[config.mk]
export PLATFORM = asap7
export DESIGN_NAME = fc_mac_sequencer
export DESIGN_NICKNAME = d
export VERILOG_FILES = /design/src/rtl/fc_mac_sequencer.sv
export SDC_FILE = /design/constraint.sdc
export NUM_CORES = 1
export LEC_CHECK = 0
export ABC_AREA = 1
export BUFFER_PORTS_ARGS = -buffer_cell BUFx2_ASAP7_75t_R
export CORE_MARGIN = 1.2
export CORE_UTILIZATION = 60
export CORNER = BC
export DETAILED_ROUTE_END_ITERATION = 8
export GPL_ROUTABILITY_DRIVEN = 0
export PLACE_DENSITY = 0.81
export SLEW_MARGIN = 20
export SYNTH_ARGS = -nofsm -noshare
export SYNTH_HDL_FRONTEND = slang
export SYNTH_SLANG_ARGS = --single-unit
[constraint.sdc]
# times in ps, capacitances in fF
create_clock -name clk -period 3380 [get_ports clk]
set_clock_uncertainty 20 [all_clocks]
set_input_delay 507 -clock clk [delete_from_list [all_inputs] [get_ports clk]]
set_output_delay 507 -clock clk [all_outputs]
set_load 5 [all_outputs]
[src/rtl/fc_mac_sequencer.sv]
// Time-multiplexed MAC controller for the fully-connected layer: streams LANES
// feature/weight pairs per beat, accumulates, adds bias once, then saturates.
module fc_mac_sequencer #(
    parameter int FLATTENED_LENGTH          = 432,
    parameter int DATA_WIDTH                = 8,
    parameter int BIAS_DATA_WIDTH           = 32,
    parameter int FULLYCONNECTED_DATA_WIDTH = 32,
    parameter int LANES                     = 4,
    localparam int BEATS      = (FLATTENED_LENGTH + LANES - 1) / LANES,
    localparam int ADDR_WIDTH = (BEATS > 1) ? $clog2(BEATS) : 1
) (
    input  logic                                        clk,
    input  logic                                        reset,
    input  logic                                        fullyconnect_start,
    input  logic signed [BIAS_DATA_WIDTH-1:0]           bias,
    output logic                                        busy,
    output logic                                        rd_en,
    output logic        [ADDR_WIDTH-1:0]                rd_addr,
    input  logic        [LANES*DATA_WIDTH-1:0]          fmap_rd_data,
    input  logic        [LANES*DATA_WIDTH-1:0]          weight_rd_data,
    output logic signed [FULLYCONNECTED_DATA_WIDTH-1:0] fc_sum,
    output logic signed [DATA_WIDTH-1:0]                fullyconnected_output,
    output logic                                        done
);

    localparam int FCW = FULLYCONNECTED_DATA_WIDTH;

    localparam logic signed [FCW-1:0] SAT_MAX =
        {{(FCW - DATA_WIDTH + 1){1'b0}}, {(DATA_WIDTH - 1){1'b1}}};
    localparam logic signed [FCW-1:0] SAT_MIN = ~SAT_MAX;
    localparam logic [ADDR_WIDTH-1:0] LAST_BEAT = ADDR_WIDTH'(BEATS - 1);

    typedef enum logic [2:0] {
        IDLE,
        FETCH,
        DRAIN,
        BIAS,
        DONE
    } state_t;

    state_t state_q;
    state_t state_d;

    logic                         start_accept;
    logic        [ADDR_WIDTH-1:0] beat_cnt;
    logic                         issued_q;
    logic        [ADDR_WIDTH-1:0] issued_beat_q;
    logic signed [FCW-1:0]        acc;
    logic signed [BIAS_DATA_WIDTH-1:0] bias_q;
    logic signed [FCW-1:0]        bias_ext;
    logic signed [FCW-1:0]        sum_next;
    logic signed [FCW-1:0]        beat_sum;
    logic signed [FCW-1:0]        lane_fmap;
    logic signed [FCW-1:0]        lane_weight;
    logic signed [DATA_WIDTH-1:0] sat_next;

    assign start_accept = fullyconnect_start && ((state_q == IDLE) || (state_q == DONE));

    always_ff @(posedge clk) begin
        if (reset) begin
            state_q <= IDLE;
        end else begin
            state_q <= state_d;
        end
    end

    always_comb begin
        state_d = state_q;
        unique case (state_q)
            IDLE:    if (fullyconnect_start) state_d = FETCH;
            FETCH:   if (beat_cnt == LAST_BEAT) state_d = DRAIN;
            DRAIN:   state_d = BIAS;
            BIAS:    state_d = DONE;
            DONE:    state_d = fullyconnect_start ? FETCH : IDLE;
            default: state_d = IDLE;
        endcase
    end

    always_comb begin
        busy    = (state_q == FETCH) || (state_q == DRAIN) || (state_q == BIAS);
        rd_en   = (state_q == FETCH);
        rd_addr = (state_q == FETCH) ? beat_cnt : '0;
        done    = (state_q == DONE);
    end

    // Lanes past the end of the flattened map are masked so stale or junk
    // buffer contents in a partial final beat never reach the accumulator.
    always_comb begin
        beat_sum    = '0;
        lane_fmap   = '0;
        lane_weight = '0;
        for (int j = 0; j < LANES; j++) begin
            lane_fmap   = FCW'($signed(fmap_rd_data[j*DATA_WIDTH +: DATA_WIDTH]));
            lane_weight = FCW'($signed(weight_rd_data[j*DATA_WIDTH +: DATA_WIDTH]));
            if ((int'(issued_beat_q) * LANES + j) < FLATTENED_LENGTH) begin
                beat_sum = beat_sum + lane_fmap * lane_weight;
            end
        end
    end

    always_comb begin
        bias_ext = FCW'(bias_q);
        sum_next = acc + bias_ext;
        if (sum_next > SAT_MAX) begin
            sat_next = SAT_MAX[DATA_WIDTH-1:0];
        end else if (sum_next < SAT_MIN) begin
            sat_next = SAT_MIN[DATA_WIDTH-1:0];
        end else begin
            sat_next = sum_next[DATA_WIDTH-1:0];
        end
    end

    // Buffer data lags rd_en by one cycle, so the beat index travels along
    // with a valid flag and the accumulate happens on the following cycle.
    always_ff @(posedge clk) begin
        if (reset) begin
            beat_cnt              <= '0;
            issued_q              <= 1'b0;
            issued_beat_q         <= '0;
            acc                   <= '0;
            bias_q                <= '0;
            fc_sum                <= '0;
            fullyconnected_output <= '0;
        end else begin
            issued_q      <= (state_q == FETCH);
            issued_beat_q <= beat_cnt;
            if (issued_q) begin
                acc <= acc + beat_sum;
            end
            if (state_q == FETCH) begin
                beat_cnt <= beat_cnt + ADDR_WIDTH'(1);
            end
            if (start_accept) begin
                acc      <= '0;
                beat_cnt <= '0;
                bias_q   <= bias;
            end
            if (state_q == BIAS) begin
                fc_sum                <= sum_next;
                fullyconnected_output <= sat_next;
            end
        end
    end

endmodule

==> flow_summary.ini, run 1 <==
[cts]
cts_tree = done
cts_hold_buf = 0
clock_latency_ps = 61
htreeDepth = 4
clk_pin_slew_ps = 9
cts_resized = 0
cts.sinks = 119
cts_setup_buffers = 0
cts_buffers = 17
ctsRootBufferMaster = BUFx8
clock_path_buffers = 2

[detailed_routing]
top_layer = M5
wirelength_um = 5450
wl_m3_um = 3120
dr_total_vias = 21300
wire_per_inst_um = 1.73
drt_pass1_iterations = 4
wl_m2_um = 1780
m4WireLength_um = 419
drtIter0Drc = 362
drcViolationCount = 0
routed_via_density = 6.75
antenna_left = 0

[sta]
max_freq_mhz = 465
post-route-min-period_ps = 2149
hold_ws_ps = 16.9
finalCritPeriodShare = 0.636
grt_setup_unrepaired = false
drv_slew = 0
final_hold_viol_count = 0
fin_ws_ps = 1231
worst_slew_pin_slew_ps = 221
slew_headroom = 0.308
tns_ps = 0
setup_viol = 0

[global_route]
globalRouteOverflowTotal = 0
grt_max_degree = 50
grt_pass1_wl_um = 9460
grt_pass1_vias = 21600
track_usage = 0.107

[min_path]
min_path_cells = 1
hp-class = register to register
min-delay-start = fc_sum[1]
min_to = fc_sum[1]

[synth]
yosys-top-cells-area = FAx1 (17%), DFFHQNx1 (11%), XOR2x2 (10%)
yosys.area.top_type_share = 0.167
synth_top_cell_by_area = FAx1
syn_nets = 3267
syn_inst = 2911
synth_comb_area_leader = simple AND/OR/NAND/NOR gates
netlist_area_um2 = 313
synth_cell_types = 38
synth_compound_area_frac = 0.208
synthXorXnorAreaFrac = 0.121
ys_ff_latch = 119
synth_warnings = 1
avgSynthCellArea_um2 = 0.108
synth_fa_ha_area_frac = 0.173
yosys.area_share.simple = 0.266
ys_seq_area_frac = 0.111

[job]
maxCapViolCount = 0

[floorplanning]
die_w_um = 25.2
ioPinCount = 149
die_area_um2 = 637
coreArea_um2 = 517
die_height_um = 25.2
row_count = 84
initial_utilization = 0.606

[critical_path]
r2r-start = issued_beat_q[6]
crit_arrival_ps = 2171
slowest_stage = FAx1
cp_data_required_time_ps = 3402
crit_type = input port to register
cp_common_cell = INVx1
rr_endpoint = acc[29]
rrSetupSlack_ps = 1827
cp.depth = 74
cp_max_fo = 10
crit_path_end_kind = register
critPathLaunchType = input port
crit_family = adder cells
worst-r2r-cell-count = 61
worst-path-buf-inv = 18
crit_path_max_incr_delay_ps = 117

[finish]
post-route-cell-area_um2 = 328
drive_gt1_frac = 0.318
final_common_cell = INVx1
diodes = 0
nets = 3325
final_cell_mix = INVx1 (654), AND2x2 (300), FAx1 (257), NOR2x1 (243), XOR2x2 (195)
area_delta_synth_final_pct = 4.76

[placed_design]
dpl_cell_area_um2 = 321
port_buffers = 148
pre_cts_ws_ps = 1175
dp_hpwl_um = 4850

[status]
status = completed
==> state kept, by name (all words and copies together) (netlist names) <==
name and cells:
issued_q 1, fc_sum 32, fullyconnected_output 7, bias_ext 32, issued_beat_q 5, state_q 3, beat_cnt 7, acc 32
==> per-layer routing <==
metal / up-vias / track usage
M1: 8391 / -
M2: 11900 / 0.216
M3: 893 / 0.259
M4: 100 / 0.0166
M5: 0 / 0.0209
M6: 0 / 0
M7: - / 0
==> logic make-up after synthesis <==
group | Yosys count
AND/OR/NAND/NOR | 897
adder cells (fa/ha/maj) | 271
flip-flops | 119
XOR/XNOR | 236
AO/OA/AOI/OAI | 612
buffers and inverters | 776
==> worst max path at each step <==
stage | from | endpoint | slack, ps
finish | weight_rd_data[3] | acc[29] | 1231
global route | weight_rd_data[3] | acc[29] | 1161
global placement | weight_rd_data[3] | acc[27] | 1207
floorplan | weight_rd_data[3] | acc[27] | 1328
detailed placement | weight_rd_data[3] | acc[27] | 1175
CTS | weight_rd_data[3] | acc[29] | 1233
==> layout make-up <==
type / instances / area, um^2
multi-input combinational: 2016 / 241
tap: 168 / 4.90
timing repair buffer: 153 / 11.3
fill: 2660 / 189
clock inverter: 9 / 0.714
clock buffer: 23 / 6.68
inverter: 662 / 29.1
sequential: 119 / 34.7
==> synth_stat cells <==
master	count
OA21x2	158
AOI211x1	2
OA211x2	12
BUFx6f	4
AO221x1	6
OAI21x1	88
AOI21x1	175
AND5x1	1
INVx3	1
AOI221x1	3
BUFx4f	1
INVx1	655
INVx2	6
AOI22x1	3
DFFHQNx1	119
NOR2x2	6
XOR2x1	3
XNOR2x2	38
FAx1	257
NOR3x1	17
OR2x2	25
NAND2x1	181
NAND3x2	1
OR4x1	5
OR3x1	4
BUFx2	106
NOR2x1	243
BUFx3	3
XOR2x2	195
AND4x1	3
NAND3x1	37
AO31x2	1
AND3x1	70
AND2x2	300
AO21x1	159
MAJx2	14
NAND2x2	4
AO32x1	5
==> metrics by stage <==
| step | utilization | cells |
|---|---|---|
| detailed placement | 0.621 | 3118 |
| global placement | 0.621 | 3118 |
| finish | 0.635 | 3150 |
| CTS | 0.635 | 3150 |
| global route | 0.635 | 3150 |
| floorplan | - | 2911 |
==> worst reg2reg max path: cells and delay by family (launching register included) <==
family                     cells  stage delay [ps]
buffers and inverters         13              225
xor gates and xnor gates       4              122
and+or+nand+nor               17              322
AOI/OAI and AO/OA             13              226
DFF                            1               37
adders and majority gates     14              585
Power of run 1 is left out: the tool's default activity adds up to more than one toggle a clock period on the data nets, which glitch-free logic cannot reach.
==> inputs of run 2 (changes only) <==
- CORE_UTILIZATION: 60 -> 57
- PLACE_DENSITY: 0.81 -> 0.8
- clock period: 3380 -> 1860 ps (I/O delays scaled with it)
==> run 2 against run 1 <==
  * Wire length increased by 1.3%
  * Via count increased by 0.25%
  * Global-route usage decreased by 0.38 points
  * Die area increased by 4.8%
  * Critical path type unchanged
  * Critical endpoint unchanged
==> flow_summary.ini, run 2 (synthesized netlist as in run 1, its figures left out) <==
[status]
status = completed

[global_route]
grt_pass1_wl_um = 9530
track_usage = 0.104
globalRouteOverflowTotal = 0
grt_pass1_vias = 21400
grt_max_degree = 51

[finish]
final_common_cell = INVx1
final_cell_mix = INVx1 (654), AND2x2 (300), FAx1 (257), NOR2x1 (243), XOR2x2 (195)
utilization = 0.609
drive_gt1_frac = 0.321
area_delta_synth_final_pct = 5.50
diodes = 0
nets = 3342
post-route-cell-area_um2 = 330

[critical_path]
crit_path_max_incr_delay_ps = 54
crit_arrival_ps = 1813
cp_max_fo = 8
r2r-start = issued_beat_q[4]
cp_common_cell = INVx1
cp_data_required_time_ps = 1881
slowest_stage = FAx1
crit_path_end_kind = register
critPathLaunch = fmap_rd_data[1]
crit_type = input port to register
critPathLaunchType = input port

[floorplanning]
coreArea_um2 = 543
initial_utilization = 0.577
die_area_um2 = 668
die_height_um = 25.8
die_w_um = 25.8
ioPinCount = 149
row_count = 86

[placed_design]
dpl_cell_area_um2 = 322
port_buffers = 148
dp_hpwl_um = 4880

[detailed_routing]
drcViolationCount = 0
dr_total_vias = 21300
wire_per_inst_um = 1.74
wirelength_um = 5520
antenna_left = 0
drtIter0Drc = 333
routed_via_density = 6.73
drt_pass1_iterations = 4

[cts]
ctsRootBufferMaster = BUFx8
htreeDepth = 4
cts_tree = done
cts.sinks = 119
clk_pin_slew_ps = 9
clock_latency_ps = 60
cts_hold_buf = 0
cts_buffers = 17
clock_path_buffers = 2

[sta]
max_freq_mhz = 558
worst_slew_pin_slew_ps = 234
slew_headroom = 0.269
setup_viol = 0
final_hold_viol_count = 0
finalCritPeriodShare = 0.963
post-route-min-period_ps = 1791
hold_ws_ps = 15.0
drv_slew = 0
grt_setup_unrepaired = false

[min_path]
min-delay-start = beat_cnt[5]
hp-class = register to register

[job]
maxCapViolCount = 0
==> run 2: timing repair <==
action | CTS | global route
gates resized for setup | 0 | 0
endpoints found under the setup margin | 0 | 8
setup buffers | 0 | 5
==> run 2: final cells by class <==
type	instances	area, um^2
Tap cell	172	5.02
Inverter	662	29.1
Timing Repair Buffer	170	12.7
Multi-Input combinational cell	2016	241
Clock inverter	1	0.0729
Sequential cell	119	34.7
Fill cell	2849	213
Clock buffer	30	8.09
==> run 2: through the flow <==
| stage | setup slack, ps | instances | TNS, ps |
|---|---|---|---|
| finish | 68.5 | 3170 | 0 |
| global route | 0.315 | 3170 | 0 |
| CTS | 58.8 | 3165 | 0 |
| detailed placement | -0.848 | 3134 | -0.981 |
| global placement | 22.7 | 3134 | 0 |
| floorplan | 35.6 | 2911 | 0 |
==> run 2: metal layers <==
layer | GRT usage | routed length (um) | vias to the layer above
M5 | 0.0210 | 132 | 0
M4 | 0.0168 | 438 | 105
M7 | 0 | 0 | -
M2 | 0.213 | 1830 | 11900
M3 | 0.245 | 3120 | 917
M6 | 0 | 0 | 0
M1 | - | - | 8424
==> run 2: critical path, delay by kind of cell <==
family | cells | cell delay [ps]
AND/OR/NAND/NOR | 17 | 268
AO/OA/AOI/OAI | 18 | 268
buffers and inverters | 17 | 234
adder cells (fa/ha/maj) | 14 | 509
XOR/XNOR | 9 | 245
==> run 2: worst paths after layout <==
check | depth (start not counted) | to | slack (ps)
max | 75 | acc[29] | 69
min | 1 | issued_beat_q[5] | 15
max reg2reg | 64 | acc[29] | 396
min reg2reg | 1 | issued_beat_q[5] | 15
Power of run 2 is left out for the same reason.
==> inputs of run 3 (changes only) <==
- CORE_ASPECT_RATIO: not set -> 0.5
==> run 3 against run 2 <==
  * Fmax hardly changed
  * Worst setup slack better by 0.34 ps
  * Non-clock buffer count decreased by 5
  * Sequential share of layout area about the same
  * Design area decreased by 0.26%
==> flow_summary.ini, run 3 (synthesized netlist as in run 1, its figures left out) <==
[status]
status = completed

[min_path]
min-delay-start = beat_cnt[5]
hp-class = register to register
min_path_cells = 1
min_to = issued_beat_q[5]

[cts]
clock_path_buffers = 2
cts_hold_buf = 0
ctsRootBufferMaster = BUFx8
clk_pin_slew_ps = 10
cts.sinks = 119
cts_resized = 0
cts_buffers = 17
cts_tree = done
htreeDepth = 4
clock_latency_ps = 60

[finish]
seq_area_um2 = 34.7
final_cell_mix = INVx1 (654), AND2x2 (300), FAx1 (257), NOR2x1 (243), XOR2x2 (195)
multi_input_area_um2 = 241
nets = 3337
area_delta_synth_final_pct = 5.22
diodes = 0
fillers = 2890
drive_gt1_frac = 0.320
final_common_cell = INVx1

[critical_path]
cp_common_cell = INVx1
rr_endpoint = acc[29]
worst-r2r-cell-count = 66
cp_max_fo = 10
crit_family = adder cells
crit_path_max_incr_delay_ps = 54
worst-path-buf-inv = 16
crit_path_end_kind = register
rrSetupSlack_ps = 398
crit_type = input port to register
critPathLaunchType = input port
r2r-start = issued_beat_q[2]
cp_data_required_time_ps = 1885
slowest_stage = FAx1
crit_arrival_ps = 1816

[sta]
setup_viol = 0
finalCritPeriodShare = 0.963
grt_setup_unrepaired = false
drv_slew = 0
worst_slew_pin_slew_ps = 238
max_freq_mhz = 558
slew_headroom = 0.256
tns_ps = 0
post-route-min-period_ps = 1791
final_hold_viol_count = 0

[global_route]
grt_pass1_vias = 20600
track_usage = 0.0955
grt_pass1_wl_um = 9020
grt_max_degree = 55
globalRouteOverflowTotal = 0

[detailed_routing]
drtIter0Drc = 507
antenna_left = 0
drcViolationCount = 0
dr_total_vias = 21200
wirelength_um = 5180
drt_pass1_iterations = 6
wire_per_inst_um = 1.65
routed_via_density = 6.75

[placed_design]
port_buffers = 148
dp_hpwl_um = 4580

[floorplanning]
die_height_um = 19.0
ioPinCount = 149
die_w_um = 35.6
coreArea_um2 = 536
row_count = 60
die_area_um2 = 675
initial_utilization = 0.584

[job]
maxCapViolCount = 0
## run 3: cell count changes in the layout (fill, tap and decap cells not counted), moves of 2 or more
| cell | before | now |
|---|---|---|
| BUFx4f | 6 | 0 |
| BUFx3 | 22 | 17 |
| INVx6 | 0 | 4 |
| CKINVDCx6p67 | 0 | 3 |
| BUFx12 | 3 | 1 |
| INVx5 | 0 | 2 |
## run 3: cell type report
| cell class | instances | area share |
|---|---|---|
| clock inverters | 11 | 0.00566 |
| multi-input cells | 2016 | 0.730 |
| well taps | 151 | 0.0134 |
| inverters | 662 | 0.0883 |
| repair buffers | 165 | 0.0373 |
| clock buffers | 21 | 0.0197 |
| flip-flops and latches | 119 | 0.105 |
## run 3: worst max-delay path by stage
stage / start / endpoint / slack (ps) / depth (start not counted)
floorplan: weight_rd_data[3] / acc[27] / 36 / 73
global placement: weight_rd_data[3] / acc[27] / 28 / 73
detailed placement: weight_rd_data[3] / acc[27] / 1 / 73
CTS: weight_rd_data[3] / acc[29] / 63 / 75
global route: weight_rd_data[3] / acc[29] / 1 / 75
finish: weight_rd_data[3] / acc[27] / 69 / 73
## run 3: metrics by stage
step,instance area (um^2),worst slack (ps),utilization,instances,hold WS (ps)
6_report,330,68.9,0.615,3145,13.4
4_1_cts,329,62.8,0.614,3142,14.5
2_1_floorplan,313,35.6,-,2911,15.1
3_5_place_dp,321,1.16,0.598,3110,16.9
5_1_grt,330,1.32,0.615,3145,15.3
3_3_place_gp,321,27.7,0.598,3110,16.4
## run 3: per-layer routing
layer  up-vias  global-route usage  routed length (um)
M7           -                   0                   0
M6           0                   0                   0
M5           0              0.0204                 158
M4         122              0.0131                 356
M3         835               0.211                2740
M2       11900               0.216                1930
M1        8411                   -                   -
## run 3: timing repair
action | CTS | global route
endpoints found under the hold margin | 0 | 0
setup buffers | 0 | 3
setup endpoints to repair | 0 | 8
Power of run 3 is left out for the same reason.
